[src/rtl/timer_seq_pkg.sv]
// Shared definitions for the timer_sequencer block.
// Contents:
//   ST_*_ENC : raw two-bit state encodings.
//   state_t  : controller state type built from those encodings.
package timer_seq_pkg;

  localparam logic [1:0] ST_IDLE_ENC = 2'd0;
  localparam logic [1:0] ST_RUN_ENC  = 2'd1;
  localparam logic [1:0] ST_DONE_ENC = 2'd2;

  typedef enum logic [1:0] {
    S_IDLE = ST_IDLE_ENC,
    S_RUN  = ST_RUN_ENC,
    S_DONE = ST_DONE_ENC
  } state_t;

endpackage

[src/rtl/mod_k_period_counter.sv]
// Mod-k period counter. It counts 0..k-1 while enabled and wraps back to 0.
// A synchronous clear takes priority over counting.
// Ports:
//   i_clk, i_reset : clock and asynchronous active-high reset.
//   i_en           : advance the count this cycle.
//   i_clr          : force the count to 0 at the next edge.
//   i_k            : period k. The caller must screen out k==0.
//   o_count        : current count.
//   o_wrap         : count equals k-1, so the next enabled edge wraps.
module mod_k_period_counter #(
  parameter int N = 8
) (
  input  logic         i_clk,
  input  logic         i_reset,
  input  logic         i_en,
  input  logic         i_clr,
  input  logic [N-1:0] i_k,
  output logic [N-1:0] o_count,
  output logic         o_wrap
);

  logic [N-1:0] count_d, count_q;
  logic [N-1:0] k_m1;

  // k is never 0 while counting, so k-1 stays in range.
  assign k_m1    = i_k - N'(1);
  assign o_wrap  = (count_q == k_m1);
  assign o_count = count_q;

  always_comb begin
    count_d = count_q;
    if (i_clr) begin
      count_d = '0;
    end else if (i_en) begin
      count_d = o_wrap ? '0 : count_q + N'(1);
    end
  end

  always_ff @(posedge i_clk or posedge i_reset) begin
    if (i_reset) begin
      count_q <= '0;
    end else begin
      count_q <= count_d;
    end
  end

endmodule

[src/rtl/timer_sequencer.sv]
// Job controller for a mod-k period counter. It accepts (k, reps) over a
// valid/ready handshake and runs exactly reps full periods of k cycles. It
// strobes o_tick on every wrap and pulses o_done once when the job ends.
// A running job can be aborted.
// Ports:
//   i_clk, i_reset           : clock and asynchronous active-high reset.
//   i_cfg_valid, o_cfg_ready : job handshake. Ready is high only in IDLE.
//   i_cfg_k, i_cfg_reps      : period and repeat count, latched on handshake.
//   i_abort                  : terminate a running job and return to IDLE.
//   o_busy                   : job running.
//   o_count, o_rep           : position in the period, completed periods.
//   o_tick, o_done           : wrap strobe, one-cycle job-complete pulse.
module timer_sequencer
  import timer_seq_pkg::*;
#(
  parameter int N = 8,
  parameter int R = 4
) (
  input  logic         i_clk,
  input  logic         i_reset,
  input  logic         i_cfg_valid,
  output logic         o_cfg_ready,
  input  logic [N-1:0] i_cfg_k,
  input  logic [R-1:0] i_cfg_reps,
  input  logic         i_abort,
  output logic         o_busy,
  output logic [N-1:0] o_count,
  output logic [R-1:0] o_rep,
  output logic         o_tick,
  output logic         o_done
);

  state_t       state_d, state_q;
  logic [N-1:0] k_d, k_q;
  logic [R-1:0] reps_d, reps_q;
  logic [R-1:0] rep_d, rep_q;
  logic         hs, run, wrap, cnt_clr;

  assign hs      = i_cfg_valid && (state_q == S_IDLE);
  assign run     = (state_q == S_RUN);
  assign cnt_clr = hs || (run && i_abort);

  mod_k_period_counter #(.N(N)) u_counter (
    .i_clk   (i_clk),
    .i_reset (i_reset),
    .i_en    (run),
    .i_clr   (cnt_clr),
    .i_k     (k_q),
    .o_count (o_count),
    .o_wrap  (wrap)
  );

  always_comb begin
    state_d = state_q;
    k_d     = k_q;
    reps_d  = reps_q;
    rep_d   = rep_q;
    case (state_q)
      S_IDLE: begin
        if (hs) begin
          k_d    = i_cfg_k;
          reps_d = i_cfg_reps;
          rep_d  = '0;
          // A zero-length job goes straight to DONE without any ticks.
          state_d = (i_cfg_k == '0 || i_cfg_reps == '0) ? S_DONE : S_RUN;
        end
      end
      S_RUN: begin
        if (i_abort) begin
          state_d = S_IDLE;
          rep_d   = '0;
        end else if (wrap) begin
          rep_d = rep_q + R'(1);
          if (rep_q == reps_q - R'(1)) begin
            state_d = S_DONE;
          end
        end
      end
      S_DONE:  state_d = S_IDLE;
      default: state_d = S_IDLE;
    endcase
  end

  always_ff @(posedge i_clk or posedge i_reset) begin
    if (i_reset) begin
      state_q <= S_IDLE;
      k_q     <= '0;
      reps_q  <= '0;
      rep_q   <= '0;
    end else begin
      state_q <= state_d;
      k_q     <= k_d;
      reps_q  <= reps_d;
      rep_q   <= rep_d;
    end
  end

  assign o_cfg_ready = (state_q == S_IDLE);
  assign o_busy      = run;
  assign o_rep       = rep_q;
  // Abort wins over a wrap in the same cycle, so the tick is suppressed.
  assign o_tick      = run && wrap && !i_abort;
  assign o_done      = (state_q == S_DONE);

endmodule
[config.mk]
export PLATFORM = asap7
export DESIGN_NAME = timer_sequencer
export DESIGN_NICKNAME = d
export VERILOG_FILES = /design/src/rtl/timer_seq_pkg.sv /design/src/rtl/mod_k_period_counter.sv /design/src/rtl/timer_sequencer.sv
export SDC_FILE = /design/constraint.sdc
export NUM_CORES = 1
export LEC_CHECK = 0
export ABC_AREA = 1
export BUFFER_PORTS_ARGS = -buffer_cell BUFx2_ASAP7_75t_R
export CORE_AREA = 1 1 9.9 10.1
export CORNER = BC
export DETAILED_ROUTE_END_ITERATION = 16
export DIE_AREA = 0 0 10.9 11.1
export PLACE_DENSITY_LB_ADDON = 0.1
export SETUP_SLACK_MARGIN = 15.0
export SLEW_MARGIN = 20
export SYNTH_ARGS = -nofsm -noshare
export SYNTH_HDL_FRONTEND = slang
export SYNTH_HIERARCHICAL = 1
export SYNTH_MINIMUM_KEEP_SIZE = 0
export SYNTH_SLANG_ARGS = --single-unit
[constraint.sdc]
# times in ps, capacitances in fF
create_clock -name i_clk -period 440 [get_ports i_clk]
set_clock_uncertainty 5 [all_clocks]
set_input_delay 88 -clock i_clk [delete_from_list [all_inputs] [get_ports i_clk]]
set_output_delay 88 -clock i_clk [all_outputs]
set_load 3 [all_outputs]
[asap7_excerpts/config.mk]
# Excerpt of asap7/config.mk
# The design's config.mk overrides what is set with ?=.
export DONT_USE_CELLS          = *x1p*_ASAP7* *xp*_ASAP7*
export DONT_USE_CELLS          += SDF* ICG*
export MIN_ROUTING_LAYER       ?= M2
export MIN_CLK_ROUTING_LAYER   ?= M4
export MAX_ROUTING_LAYER       ?= M7
[asap7_excerpts/tech.lef]
# Excerpt of asap7/lef/asap7_tech_1x_201209.lef
LAYER M2
  TYPE ROUTING ;
  DIRECTION HORIZONTAL ;
  WIDTH 0.018 ;
  PITCH 0.045 0.036 ;
END M2
LAYER M3
  TYPE ROUTING ;
  DIRECTION VERTICAL ;
  PITCH 0.036 ;
  WIDTH 0.018 ;
END M3
LAYER M4
  TYPE ROUTING ;
  DIRECTION HORIZONTAL ;
  PITCH 0.048 ;
  WIDTH 0.024 ;
END M4
LAYER M5
  TYPE ROUTING ;
  DIRECTION VERTICAL ;
  PITCH 0.048 ;
  WIDTH 0.024 ;
END M5
LAYER M6
  TYPE ROUTING ;
  DIRECTION HORIZONTAL ;
  PITCH 0.064 ;
  WIDTH 0.032 ;
END M6
LAYER M7
  TYPE ROUTING ;
  DIRECTION VERTICAL ;
  PITCH 0.064 ;
  WIDTH 0.032 ;
  TYPE ROUTING ;
  DIRECTION VERTICAL ;
END M7
# Excerpt of asap7/lef/asap7sc7p5t_28_R_1x_220121a.lef
SITE asap7sc7p5t
  CLASS CORE ;
  SIZE 0.054 BY 0.270 ;
END asap7sc7p5t
[asap7_excerpts/setRC.tcl]
# Excerpt of asap7/setRC.tcl
# Resistance in kohm and capacitance in fF, per um of wire. Final timing uses extracted values instead.
set_layer_rc -layer M2 -resistance 4.62311E-02 -capacitance 1.84542E-01
set_layer_rc -layer M3 -resistance 3.63251E-02 -capacitance 1.53955E-01
set_layer_rc -layer M4 -resistance 2.03083E-02 -capacitance 1.89434E-01
set_layer_rc -layer M5 -resistance 1.93005E-02 -capacitance 1.71593E-01
set_layer_rc -layer M6 -resistance 1.18619E-02 -capacitance 1.76146E-01
set_layer_rc -layer M7 -resistance 1.25311E-02 -capacitance 1.47030E-01
set_wire_rc -signal -resistance 3.23151E-02 -capacitance 1.73323E-01
set_wire_rc -clock -resistance 5.13971E-02 -capacitance 1.44549E-01
[asap7_excerpts/cells.lib]
/* Excerpt of the cell library that the flow read, with its values unchanged. Cells: for some kinds
   of gate, the type with the most instances after synthesis (run 1). It also covers part of the
   worst setup path after layout (run 1). Some of that path's arcs have their delay table, with only
   the index points near the path's slews and loads. Units and nominal conditions, the same in each
   file, are given once. Everything else is left out. */
/* asap7/lib/NLDM/asap7sc7p5t_INVBUF_RVT_FF_nldm_220122.lib.gz */
library (asap7sc7p5t_INVBUF_RVT_FF_nldm_211120) {
  delay_model : table_lookup;
  capacitive_load_unit (1,ff);
  leakage_power_unit : "1pW";
  time_unit : "1ps";
  voltage_unit : "1V";
  nom_temperature : 0;
  nom_voltage : 0.77;
  operating_conditions (PVT_0P77V_0C) {
    process : 1;
    temperature : 0;
    voltage : 0.77;
  }
  lu_table_template (delay_template_7x7_x1) {
    variable_1 : input_net_transition;
    variable_2 : total_output_net_capacitance;
  }
  cell (BUFx2_ASAP7_75t_R) {
    area : 0.0729;
    pin (Y) {
      direction : output;
      function : "A";
      max_capacitance : 92.16;
      timing () {
        related_pin : "A";
        timing_sense : positive_unate;
        timing_type : combinational;
        cell_rise (delay_template_7x7_x1) {
          index_1 ("10, 20");
          index_2 ("2.88, 5.76");
          values ( \
            "16.6819, 20.7855", \
            "19.4002, 23.4934" \
          );
        }
      }
    }
    pin (A) {
      direction : input;
      capacitance : 0.577042;
    }
  }
  cell (INVx1_ASAP7_75t_R) {
    area : 0.04374;
    leakage_power () {
      value : 32.6162;
    }
    pin (Y) {
      direction : output;
      function : "!A";
      max_capacitance : 46.08;
    }
    pin (A) {
      direction : input;
      capacitance : 0.683716;
    }
  }
}
/* asap7/lib/NLDM/asap7sc7p5t_OA_RVT_FF_nldm_211120.lib.gz */
library (asap7sc7p5t_OA_RVT_FF_nldm_211120) {
  cell (OAI21x1_ASAP7_75t_R) {
    area : 0.11664;
    leakage_power () {
      value : 91.5746;
    }
    pin (Y) {
      direction : output;
      function : "(!A1 * !A2) + (!B)";
      max_capacitance : 46.08;
    }
    pin (A1) {
      direction : input;
      capacitance : 1.23921;
    }
    pin (A2) {
      direction : input;
      capacitance : 1.07892;
    }
    pin (B) {
      direction : input;
      capacitance : 1.37889;
    }
  }
}
/* asap7/lib/NLDM/asap7sc7p5t_SIMPLE_RVT_FF_nldm_211120.lib.gz */
library (asap7sc7p5t_SIMPLE_RVT_FF_nldm_250407) {
  lu_table_template (delay_template_7x7) {
    variable_1 : input_net_transition;
    variable_2 : total_output_net_capacitance;
  }
  cell (NAND2x1_ASAP7_75t_R) {
    area : 0.08748;
    cell_leakage_power : 73.0228;
    leakage_power () {
      value : 73.0228;
    }
    pin (Y) {
      direction : output;
      function : "(!A) + (!B)";
      max_capacitance : 46.08;
      timing () {
        related_pin : "B";
        timing_sense : negative_unate;
        timing_type : combinational;
        cell_fall (delay_template_7x7) {
          index_1 ("10, 20");
          index_2 ("0.72, 1.44");
          values ( \
            "6.2146, 8.04685", \
            "7.52647, 9.95867" \
          );
        }
      }
    }
    pin (A) {
      direction : input;
      capacitance : 1.07898;
    }
    pin (B) {
      direction : input;
      capacitance : 1.08055;
    }
  }
  cell (NOR2x1_ASAP7_75t_R) {
    area : 0.08748;
    pin (Y) {
      direction : output;
      function : "(!A * !B)";
      max_capacitance : 46.08;
      timing () {
        related_pin : "B";
        timing_sense : negative_unate;
        timing_type : combinational;
        cell_rise (delay_template_7x7) {
          index_1 ("10, 20, 40");
          index_2 ("1.44, 2.88, 5.76, 11.52");
          values ( \
            "9.4301, 13.2457, 20.7021, 35.4657", \
            "11.9025, 16.3684, 23.8618, 38.6546", \
            "15.1058, 20.9371, 30.0901, 45.1159" \
          );
        }
      }
    }
    pin (A) {
      direction : input;
      capacitance : 1.08944;
    }
    pin (B) {
      direction : input;
      capacitance : 1.10419;
    }
  }
}
/* asap7/lib/NLDM/asap7sc7p5t_SEQ_RVT_FF_nldm_220123.lib */
library (asap7sc7p5t_SEQ_RVT_FF_nldm_220123) {
  lu_table_template (delay_template_7x7) {
    variable_1 : input_net_transition;
    variable_2 : total_output_net_capacitance;
  }
  cell (DFFASRHQNx1_ASAP7_75t_R) {
    area : 0.37908;
    leakage_power () {
      value : 190.671;
    }
    pin (QN) {
      direction : output;
      function : "IQN";
      max_capacitance : 46.08;
      timing () {
        related_pin : "CLK";
        timing_sense : non_unate;
        timing_type : rising_edge;
        cell_fall (delay_template_7x7) {
          index_1 ("20, 40, 80");
          index_2 ("0.72, 1.44, 2.88");
          values ( \
            "40.8568, 44.7739, 51.0991", \
            "45.0069, 48.9207, 55.2367", \
            "50.5199, 54.4289, 60.7485" \
          );
        }
      }
    }
    pin (CLK) {
      direction : input;
      capacitance : 0.503152;
    }
    pin (D) {
      direction : input;
      capacitance : 0.623429;
    }
    pin (RESETN) {
      direction : input;
      capacitance : 0.802909;
    }
    pin (SETN) {
      direction : input;
      capacitance : 1.16446;
    }
    ff (IQN,IQNN) {
      clear : "!SETN";
      clocked_on : "CLK";
      next_state : "!D";
      preset : "!RESETN";
    }
  }
}
Use of the excerpt's cells after synthesis (run 1)
{"cell_type": "NAND2x1", "n": 47, "area_um2": 4.112}
{"cell_type": "INVx1", "n": 38, "area_um2": 1.662}
{"cell_type": "DFFASRHQNx1", "n": 26, "area_um2": 9.856}
{"cell_type": "OAI21x1", "n": 20, "area_um2": 2.333}
{"cell_type": "NOR2x1", "n": 17, "area_um2": 1.487}
{"cell_type": "BUFx2", "n": 5, "area_um2": 0.364}
{"cell_type": "other types (25)", "n": 90, "area_um2": 10.629}
{"cell_type": "total", "n": 243, "area_um2": 30.443}

Slew, load and delay along the final worst setup path (run 1)
Loads are pin plus wire capacitance. Wire resistance can move a delay away from a plain table lookup.
{"block": "layout_launch", "path_kind": "reg2out", "launch_clk_at_ps": 36.6}
{"cell_type": "DFFASRHQNx1", "arc": "CLK -> QN", "edge_in_out": "rise -> fall", "wire_delay_in_ps": 0.0, "in_slew_ps": 31.3, "fanout": 1, "load_cap_fF": 0.70, "cell_delay_ps": 43.1, "t_out_ps": 79.7}
{"cell_type": "INVx1", "arc": "A -> Y", "edge_in_out": "fall -> rise", "wire_delay_in_ps": 0.0, "in_slew_ps": 13.9, "fanout": 5, "load_cap_fF": 7.65, "cell_delay_ps": 26.1, "t_out_ps": 105.8}
{"cell_type": "NOR2x1", "arc": "A -> Y", "edge_in_out": "rise -> fall", "wire_delay_in_ps": 0.6, "in_slew_ps": 49.6, "fanout": 1, "load_cap_fF": 2.27, "cell_delay_ps": 21.1, "t_out_ps": 127.5}
{"cell_type": "NAND2x2", "arc": "B -> Y", "edge_in_out": "fall -> rise", "wire_delay_in_ps": 0.2, "in_slew_ps": 24.2, "fanout": 5, "load_cap_fF": 5.45, "cell_delay_ps": 17.8, "t_out_ps": 145.4}
{"cell_type": "NOR2x1", "arc": "A -> Y", "edge_in_out": "rise -> fall", "wire_delay_in_ps": 0.7, "in_slew_ps": 23.7, "fanout": 1, "load_cap_fF": 1.57, "cell_delay_ps": 14.1, "t_out_ps": 160.2}
{"cell_type": "NAND3x1", "arc": "A -> Y", "edge_in_out": "fall -> rise", "wire_delay_in_ps": 0.1, "in_slew_ps": 15.5, "fanout": 1, "load_cap_fF": 1.15, "cell_delay_ps": 11.5, "t_out_ps": 171.8}
{"cell_type": "NAND2x1", "arc": "B -> Y", "edge_in_out": "rise -> fall", "wire_delay_in_ps": 0.1, "in_slew_ps": 16.7, "fanout": 1, "load_cap_fF": 1.31, "cell_delay_ps": 8.9, "t_out_ps": 180.8}
{"cell_type": "NOR2x1", "arc": "B -> Y", "edge_in_out": "fall -> rise", "wire_delay_in_ps": 0.1, "in_slew_ps": 11.4, "fanout": 1, "load_cap_fF": 2.93, "cell_delay_ps": 13.8, "t_out_ps": 194.7}
{"cell_type": "NAND3x2", "arc": "A -> Y", "edge_in_out": "rise -> fall", "wire_delay_in_ps": 0.1, "in_slew_ps": 21.1, "fanout": 9, "load_cap_fF": 11.01, "cell_delay_ps": 19.4, "t_out_ps": 214.2}
{"cell_type": "NOR2x1", "arc": "B -> Y", "edge_in_out": "fall -> rise", "wire_delay_in_ps": 1.5, "in_slew_ps": 33.0, "fanout": 2, "load_cap_fF": 2.21, "cell_delay_ps": 16.8, "t_out_ps": 232.5}
{"cell_type": "AND3x1", "arc": "C -> Y", "edge_in_out": "rise -> rise", "wire_delay_in_ps": 0.1, "in_slew_ps": 22.3, "fanout": 2, "load_cap_fF": 1.77, "cell_delay_ps": 22.8, "t_out_ps": 255.4}
{"cell_type": "BUFx2", "arc": "A -> Y", "edge_in_out": "rise -> rise", "wire_delay_in_ps": 0.2, "in_slew_ps": 15.7, "fanout": 1, "load_cap_fF": 3.12, "cell_delay_ps": 18.4, "t_out_ps": 274.0}
{"block": "layout_capture", "t_arrival_ps": 274.3, "required_ps": 347.0, "setup_slack_ps": 72.7}

==> results of run 1 <==
final cells by class:
cell class	count	area, um2
tie cells	26	1.14
well taps	66	1.92
multi-input cells	168	18.1
flip-flops and latches	26	9.86
fillers	472	43.6
inverters	40	1.81
repair buffers	31	2.26
clock buffers	3	0.219
stage by stage:
stage	hold WS (ps)	util (%)
floorplan	42.8	-
global placement	44.8	44.4
detailed placement	44.6	44.4
CTS	45.5	44.7
global route	47.8	44.7
finish	45.0	44.7
final timing paths:
check | to | cells after the start | slack, ps
worst max-delay path | o_tick | 11 | 73
worst min-delay path | k_q[7]$_DFFE_PP0P_ | 2 | 45
worst max register to register | u_counter/o_count[6]$_DFFE_PP0P_ | 16 | 79
worst min register to register | k_q[7]$_DFFE_PP0P_ | 2 | 45
max in group asynchronous | k_q[5]$_DFFE_PP0P_ | 2 | 340
min in group asynchronous | u_counter/o_count[6]$_DFFE_PP0P_ | 2 | 51
state kept, by name, summed over array words and instances, names as in the netlist:
| register | cells |
|---|---|
| k_q | 8 |
| o_rep | 4 |
| u_counter/o_count | 8 |
| reps_q | 4 |
| state_q | 2 |
cells in the final DEF, fill, tap and decap left out, drive strengths merged:
cell type,netlist,final
XNOR2,4,4
AND2,6,6
AOI211,1,1
NOR3,2,2
AND3,19,19
OA21,7,7
INV,40,40
OR2,1,1
DFFASRHQN,26,26
OR4,5,5
OAI22,1,1
TIEHI,2,26
NAND2,51,51
AOI21,4,4
BUF,7,34
XOR2,11,11
NOR2,19,19
OAI21,20,20
NAND3,6,6
AO21,11,11
per-layer routing:
metal | vias up | routed length, um | track usage (%)
M1 | 836 | - | -
M6 | 0 | 0 | 0
M5 | 0 | 7 | 0.974
M7 | - | 0 | 0
M4 | 10 | 29 | 1.68
M3 | 66 | 223 | 9.97
M2 | 1034 | 245 | 14.3
critical path, stage by stage (launching register included):
cell and delay (ps):
DFFASRHQNx1_ASAP7_75t_R 43, INVx1_ASAP7_75t_R 26, NOR2x1_ASAP7_75t_R 21, NAND2x2_ASAP7_75t_R 18
NOR2x1_ASAP7_75t_R 14, NAND3x1_ASAP7_75t_R 11, NAND2x1_ASAP7_75t_R 9, NOR2x1_ASAP7_75t_R 14
NAND3x2_ASAP7_75t_R 19, NOR2x1_ASAP7_75t_R 17, AND3x1_ASAP7_75t_R 23, BUFx2_ASAP7_75t_R 18
power by group through the flow:
stage          combinational, mW  clock, mW  sequential (mW)
2_1_floorplan              0.359          0            0.133
3_3_place_gp               0.381          0            0.144
3_5_place_dp               0.381          0            0.144
4_1_cts                    0.382     0.0363            0.142
5_1_grt                    0.399     0.0384            0.144
6_report                   0.378     0.0356            0.141
kinds of logic (layout without fill, tap and decap cells):
logic type	after synthesis	in the layout	synth area share (%)
compound gates	44	44	15.9
xor+xnor	15	15	7.95
buf+inv	47	74	8.00
flops	26	26	32.4
other cells	2	26	0.287
simple gates	109	109	35.5
==> impl_metrics.ini, run 1 <==
[worst_setup_path]
critPathLaunch = k_q[1]$_DFFE_PP0P_
cp-start-kind = flop
crit-reg2reg-launch = k_q[1]$_DFFE_PP0P_
worst-path-max-fanout = 9
setup.worst_path.class = reg -> out
arrival_ps = 274
crit_path_end_kind = output port
cp_data_required_time_ps = 347

[yosys]
post_synth_most_frequent_cells = NAND2x1_ASAP7_75t_R (47), INVx1_ASAP7_75t_R (38), DFFASRHQNx1_ASAP7_75t_R (26)
synth.top_cell.area_share_pct = 32.4
synth_flop_cell = DFFASRHQNx1_ASAP7_75t_R
ys_seq_area_share_pct = 32.4
ys_types = 31
synth_cells = 243
async_flop_share_pct = 100
netlist_area_um2 = 30.4
synthTopCellsByArea = DFFASRHQNx1_ASAP7_75t_R (32%), NAND2x1_ASAP7_75t_R (14%), OAI21x1_ASAP7_75t_R (7.7%)
synthMostInstantiatedCell = NAND2x1_ASAP7_75t_R
netlist.top_cell.by_area = DFFASRHQNx1_ASAP7_75t_R
ys.warnings.count = 33
synth_seq_cells = 26
avgSynthCellArea_um2 = 0.125

[clocking]
cts_buffer_depth = 2
ctsHoldBuffers = 0
cts_tree = done
htree_levels = 1
post-cts-setup-buffers = 0
post_cts_resize_count = 0
worst_skew_pair.late_latency_ps = 37
cts_inserted_buffers = 3
clk_pin_slew_worst_paths_ps = 32
clockRootBuffer = BUFx2_ASAP7_75t_R
number_of_sinks_driven_by_the_clock_tree = 26

[power_and_ir_drop]
pwr_density_mw_per_mm2 = 15700
clock_power_share_pct = 6.4
power.ir.vdd_worst_v = 0.00274
p_switching_mw = 0.286
p_comb_share_pct = 68.2
seq_power_share_pct = 25.4
netSwitchingFraction_pct = 51.5
p_leak_nw = 18.5
internal_power_mw = 0.269
power.total_mw = 0.555

[floorplan]
std_cell_rows = 33
dieArea_um2 = 121
die_width_um = 10.9
coreArea_um2 = 78.9
dieHeight_um = 11.1
boundaryPins = 32
floorplan.initialDensity_pct = 38.6

[routing]
wirelength_um = 506
dr.pass1.iters = 3
initialDrtViolationCount = 37
viasPerCell = 5.41
detail_route.drc_violations = 0
vias = 1946
antenna_left = 0
wire_per_inst_um = 1.41

[job]
max_cap_viol_count = 0

[placement]
dp.cells = 357
placement.io_buffers = 31
dp_hpwl_um = 424
pre_cts_ws_ps = 83.5
place_area_um2 = 35.1
gpl.final_weighted_congestion = 0.537

[finish]
layout-drive-gt1-share_pct = 25.5
antenna_cells = 0
area_growth_syn_to_layout_pct = 15.9
final_cell_area_um2 = 35.3
num-nets-final = 312
layout.cells.non_filler = 360

[global_routing]
grt_use_total_pct = 5.51
grt_first_pass_wirelength_um = 884
grt_pass1_vias = 1901
grt_max_degree = 19
global_route.overflow_total = 0

[timing]
max_freq_ghz = 2.72
finalSetupViolCount = 0
final.period_utilization_pct = 83.5
timing.final.crit_period_ps = 367
finalSetupTns_ps = 0
final-max-slew-violation-count = 0
max_slew_margin_pct = 64.5
finalHoldViolations = 0
grt_setup_unrepaired = false
timing_worst_slew_pin_value_ps = 114
postLayoutSetupSlackWorst_ps = 72.7

[min_path]
hp-start = k_q[7]$_DFFE_PP0P_
hold_class = reg -> reg

[outcome]
result_of_the_run = finished clean
No activity file was read; power rests on OpenSTA's default activity.
==> inputs of run 2 (changes only) <==
- ABC_AREA: 1 -> 0
- CORE_AREA: 1 1 9.9 10.1 -> 1 1 9.3 9.5
- DIE_AREA: 0 0 10.9 11.1 -> 0 0 10.3 10.5
- clock period: 440 -> 310 ps (I/O delays scaled with it)
==> impl_metrics.ini, run 2 <==
[outcome]
result_of_the_run = finished with violations
failing_checks = setup timing

[routing]
initialDrtViolationCount = 19
detail_route.drc_violations = 0
wirelength_um = 540
wire_per_inst_um = 1.58
viasPerCell = 5.85
antenna_left = 0
dr.pass1.iters = 4
vias = 2001

[yosys]
synth_flop_cell = DFFASRHQNx1_ASAP7_75t_R
ys_seq_area_share_pct = 37.3
ys.warnings.count = 33
synth.top_cell.area_share_pct = 37.3
synthTopCellsByArea = DFFASRHQNx1_ASAP7_75t_R (37%), OA21x2_ASAP7_75t_R (8.1%), XNOR2x2_ASAP7_75t_R (5.5%)
synth_seq_cells = 26
async_flop_share_pct = 100
post_synth_most_frequent_cells = INVx1_ASAP7_75t_R (29), DFFASRHQNx1_ASAP7_75t_R (26), OA21x2_ASAP7_75t_R (21)
ys_types = 29
netlist.top_cell.by_area = DFFASRHQNx1_ASAP7_75t_R
avgSynthCellArea_um2 = 0.134
netlist_area_um2 = 26.4
synth_cells = 198
synthMostInstantiatedCell = INVx1_ASAP7_75t_R

[clocking]
cts_buffer_depth = 2
clk_pin_slew_worst_paths_ps = 36
htree_levels = 1
worst_skew_pair.late_latency_ps = 39
cts_inserted_buffers = 3
number_of_sinks_driven_by_the_clock_tree = 26
clockRootBuffer = BUFx2_ASAP7_75t_R
cts_tree = done

[global_routing]
grt_use_total_pct = 6.26
global_route.overflow_total = 0
grt_pass1_vias = 1865
grt_first_pass_wirelength_um = 878
grt_max_degree = 19

[timing]
postLayoutSetupSlackWorst_ps = -21.1
max_slew_margin_pct = 65.1
finalSetupTns_ps = -120
final.period_utilization_pct = 107
timing.final.crit_period_ps = 331
grt_setup_unrepaired = true
finalSetupViolCount = 8
final.hold.worst_slack_ps = 22.4
max_freq_ghz = 3.02
final-max-slew-violation-count = 0
timing_worst_slew_pin_value_ps = 112
finalHoldViolations = 0

[floorplan]
coreArea_um2 = 69.2
die_width_um = 10.3
std_cell_rows = 31
dieHeight_um = 10.5
floorplan.initialDensity_pct = 38.2
dieArea_um2 = 108
boundaryPins = 32

[finish]
antenna_cells = 0
area_growth_syn_to_layout_pct = 30.0
final.fill_count = 402
layout_commonest_cell = BUFx2_ASAP7_75t_R
final_cell_area_um2 = 34.4
layout-drive-gt1-share_pct = 48.6
layout.cells.most_common_list = BUFx2_ASAP7_75t_R (33), DFFASRHQNx1_ASAP7_75t_R (26), TIEHIx1_ASAP7_75t_R (26), BUFx3_ASAP7_75t_R (26), INVx1_ASAP7_75t_R (23)
num-nets-final = 297
final_core_util_pct = 49.7
layout.cells.non_filler = 342
seq_area_um2 = 9.86
multi_input_area_um2 = 15.0

[worst_setup_path]
ff2ff_setup_slack_ps = -21
crit_path_end_kind = flop
cp-start-kind = flop
crit-reg2reg-launch = k_q[2]$_DFFE_PP0P_
worst-path-max-fanout = 5
rr_worst_depth = 14
arrival_ps = 363
reg2reg_end = u_counter/o_count[6]$_DFFE_PP0P_
cp_data_required_time_ps = 342
setup.worst_path.class = reg -> reg

[job]
max_cap_viol_count = 0

[placement]
gpl.final_weighted_congestion = 0.582
dp_hpwl_um = 435
dp.cells = 332
place_area_um2 = 33.3
placement.io_buffers = 31
pre_cts_ws_ps = -24.1

[power_and_ir_drop]
pwr_density_mw_per_mm2 = 21100
p_leak_nw = 19.9
power.ir.vdd_worst_v = 0.00430
power.total_mw = 0.724

[min_path]
hold_class = in -> async
==> run 2: changes by cell type in the layout (fill, tap and decap cells not counted), moves of 15 or more <==
| cell | before | now |
|---|---|---|
| NAND2x1_ASAP7_75t_R | 47 | 10 |
| BUFx3_ASAP7_75t_R | 0 | 26 |
| OAI21x1_ASAP7_75t_R | 20 | 3 |
| AND3x1_ASAP7_75t_R | 19 | 4 |
| INVx1_ASAP7_75t_R | 38 | 23 |
==> run 2: worst max-delay path, stage by stage (launching register included) <==
cell and delay, ps:
DFFASRHQNx1_ASAP7_75t_R 47, INVx2_ASAP7_75t_R 10, OR4x2_ASAP7_75t_R 35, XNOR2x1_ASAP7_75t_R 17, OR4x2_ASAP7_75t_R 32, OR4x2_ASAP7_75t_R 33, INVx2_ASAP7_75t_R 7, OR3x1_ASAP7_75t_R 13
OAI21x1_ASAP7_75t_R 10, OR3x1_ASAP7_75t_R 26, INVx2_ASAP7_75t_R 13, NOR2x2_ASAP7_75t_R 13, AND2x4_ASAP7_75t_R 18, OR5x1_ASAP7_75t_R 24, OA211x2_ASAP7_75t_R 27
==> run 2: layer usage <==
| layer | vias up | wire length [um] | GRT usage (%) | part of all wire (%) |
|---|---|---|---|---|
| M3 | 75 | 267 | 12.5 | 49 |
| M7 | - | 0 | 0 | 0 |
| M2 | 1105 | 225 | 14.5 | 42 |
| M1 | 806 | - | - | - |
| M5 | 0 | 11 | 1.37 | 2.0 |
| M6 | 0 | 0 | 0 | 0 |
| M4 | 15 | 35 | 2.06 | 6.5 |
==> run 2: worst max path at each step <==
stage / start / to / slack (ps) / depth (start not counted)
floorplan: k_q[1]$_DFFE_PP0P_ / u_counter/o_count[6]$_DFFE_PP0P_ / -39 / 14
global placement: k_q[2]$_DFFE_PP0P_ / u_counter/o_count[6]$_DFFE_PP0P_ / -20 / 14
detailed placement: k_q[2]$_DFFE_PP0P_ / u_counter/o_count[6]$_DFFE_PP0P_ / -24 / 14
CTS: k_q[3]$_DFFE_PP0P_ / u_counter/o_count[6]$_DFFE_PP0P_ / -20 / 15
global route: k_q[2]$_DFFE_PP0P_ / u_counter/o_count[6]$_DFFE_PP0P_ / -27 / 14
finish: k_q[2]$_DFFE_PP0P_ / u_counter/o_count[6]$_DFFE_PP0P_ / -21 / 14
==> run 2: kinds of logic (layout without fill, tap and decap cells) <==
logic type / after synthesis / after routing / share of synthesized area [%]
AND/OR/NAND/NOR: 66 / 67 / 23.8
AO/OA/AOI/OAI: 48 / 48 / 19.0
buffers and inverters: 36 / 93 / 7.00
flip-flops: 26 / 26 / 37.3
XOR/XNOR: 20 / 20 / 12.5
other: 2 / 26 / 0.331
==> run 2: area by class of cell <==
| cell class | count | share of cell area, % |
|---|---|---|
| Clock inverter | 1 | 0.212 |
| Inverter | 30 | 4.12 |
| Multi-Input combinational cell | 135 | 43.5 |
| Tap cell | 62 | 5.26 |
| Timing Repair Buffer | 59 | 14.3 |
| Clock buffer | 3 | 0.636 |
| Sequential cell | 26 | 28.7 |
| Tie cell | 26 | 3.31 |
==> run 2: power breakdown <==
part	leakage (nW)	switching, mW	total [mW]	internal [mW]
logic	16.8	0.223	0.471	0.248
clock network	0.179	0.0421	0.0574	0.0153
registers	2.90	0.0339	0.196	0.162
total	19.9	0.299	0.724	0.426
==> run 2: repair_timing <==
action / CTS / global route
cloned: 1 / 0
hold buffers: 0 / 0
pin swaps: 9 / 10
endpoints found under the setup margin: 11 / 11
setup buffers: 3 / 2
resized for setup: 5 / 1
==> inputs of run 3 (changes only) <==
- REMOVE_ABC_BUFFERS: not set -> 1
- SKIP_LAST_GASP: not set -> 1
==> impl_metrics.ini, run 3 (synthesis gave the netlist of run 2 again) <==
[worst_setup_path]
worst-path-max-fanout = 5
longest_individual_stage_delay_on_the_worst_path_ps = 44
setup.worst_path.class = reg -> reg
timing.critical_path.cells = INVx1, OR4x2, OR3x2, XNOR2x2, OR4x2, INVx2, OR3x1, OAI21x1, OR3x1, INVx2, NOR2x2, AND2x4, OR5x1, OA211x2
cp_data_required_time_ps = 342
arrival_ps = 364
crit_path_end_kind = flop
worst_path_dominant_cell_family = simple AND/OR/NAND/NOR gates
crit_buf_inv = 3
slowest_stage = DFFASRHQNx1_ASAP7_75t_R
cp-start-kind = flop

[placement]
place_area_um2 = 33.2
dp_hpwl_um = 427
gpl.final_weighted_congestion = 0.548
placement.io_buffers = 31

[finish]
num-nets-final = 302
final_core_util_pct = 50.3
layout.cells.most_common_list = BUFx2_ASAP7_75t_R (33), BUFx3_ASAP7_75t_R (33), DFFASRHQNx1_ASAP7_75t_R (26), TIEHIx1_ASAP7_75t_R (26), INVx1_ASAP7_75t_R (25)
antenna_cells = 0
layout-drive-gt1-share_pct = 48.8
final.fill_count = 405
final_cell_area_um2 = 34.8
area_growth_syn_to_layout_pct = 31.5

[power_and_ir_drop]
pwr_density_mw_per_mm2 = 21400
p_leak_nw = 20.3
power.ir.vdd_worst_v = 0.00400

[clocking]
cts_inserted_buffers = 3
htree_levels = 1
clk_pin_slew_worst_paths_ps = 35
cts_tree = done
worst_skew_pair.late_latency_ps = 38
clockRootBuffer = BUFx2_ASAP7_75t_R
cts_buffer_depth = 2
number_of_sinks_driven_by_the_clock_tree = 26

[outcome]
result_of_the_run = finished with violations
failing_checks = setup timing

[timing]
grt_setup_unrepaired = true
final-max-slew-violation-count = 0
finalSetupTns_ps = -146
max_freq_ghz = 3.01
final.period_utilization_pct = 107
postLayoutSetupSlackWorst_ps = -22.3
timing_worst_slew_pin_value_ps = 118
max_slew_margin_pct = 63.3
finalSetupViolCount = 8
finalHoldViolations = 0
timing.final.crit_period_ps = 332

[global_routing]
grt_max_degree = 19
grt_use_total_pct = 6.53
grt_first_pass_wirelength_um = 921
global_route.overflow_total = 0
grt_pass1_vias = 1996

[floorplan]
std_cell_rows = 31
coreArea_um2 = 69.2
die_width_um = 10.3
floorplan.initialDensity_pct = 38.2
boundaryPins = 32
dieArea_um2 = 108
dieHeight_um = 10.5

[job]
max_cap_viol_count = 0

[routing]
vias = 2073
wirelength_um = 557
initialDrtViolationCount = 28
viasPerCell = 5.97
detail_route.drc_violations = 0
dr.pass1.iters = 3
wire_per_inst_um = 1.61
antenna_left = 0

[min_path]
hold_class = in -> async
run 3: changes by cell type in the layout (fill, tap and decap cells not counted), sizes merged:
cell	delta
INV	-1
BUF	+6
run 3: layout make-up:
cell class / instances / area, um2 / area share, %
multi-input cells: 135 / 15.0 / 43.0
repair buffers: 64 / 5.22 / 15.0
clock buffers: 4 / 0.394 / 1.13
tie cells: 26 / 1.14 / 3.27
well taps: 62 / 1.81 / 5.20
inverters: 30 / 1.39 / 3.98
flip-flops and latches: 26 / 9.86 / 28.4
run 3: report_power, final:
group          internal (mW)  leakage, nW  switching (mW)
Clock                 0.0279        0.283          0.0412
Sequential             0.162         2.90          0.0343
Combinational          0.253         17.1           0.225
Total                  0.444         20.3           0.301
run 3: metal layers:
metal | track usage [%] | up-vias | routed length [um]
M1 | - | 816 | -
M5 | 2.07 | 0 | 23
M2 | 13.8 | 1135 | 225
M7 | 0 | - | 0
M3 | 14.1 | 94 | 278
M6 | 0 | 0 | 0
M4 | 1.69 | 28 | 28
run 3: per-stage QoR:
stage | worst slack, ps | total power [mW] | hold WS (ps) | instances
final | -22.3 | 0.744 | 24.4 | 347
after floorplan | -58.2 | 0.521 | 47.0 | 216
after CTS | -21.2 | 0.734 | 24.9 | 342
after detailed placement | -45.1 | 0.648 | 50.4 | 334
after global placement | -41.6 | 0.649 | 50.7 | 334
after global routing | -30.4 | 0.772 | 25.5 | 347
run 3: timing repair:
item	in CTS	in global routing
hold endpoints to repair	0	0
hold buffers	0	0
setup buffers	3	5
gates resized for setup	9	1
pin swaps	22	7
setup endpoints to repair	11	11
gates cloned	1	0
run 3: final timing paths:
check / startpoint / to / slack [ps] / cells after the start
max in group asynchronous: i_reset / k_q[0]$_DFFE_PP0P_ / 234 / 2
min in group i_clk: i_cfg_reps[3] / reps_q[3]$_DFFE_PP0P_ / 30 / 2
min: i_reset / u_counter/o_count[4]$_DFFE_PP0P_ / 24 / 2
max: k_q[2]$_DFFE_PP0P_ / u_counter/o_count[6]$_DFFE_PP0P_ / -22 / 14
min reg2reg: reps_q[3]$_DFFE_PP0P_ / reps_q[3]$_DFFE_PP0P_ / 52 / 2
max reg2reg: k_q[2]$_DFFE_PP0P_ / u_counter/o_count[6]$_DFFE_PP0P_ / -22 / 14
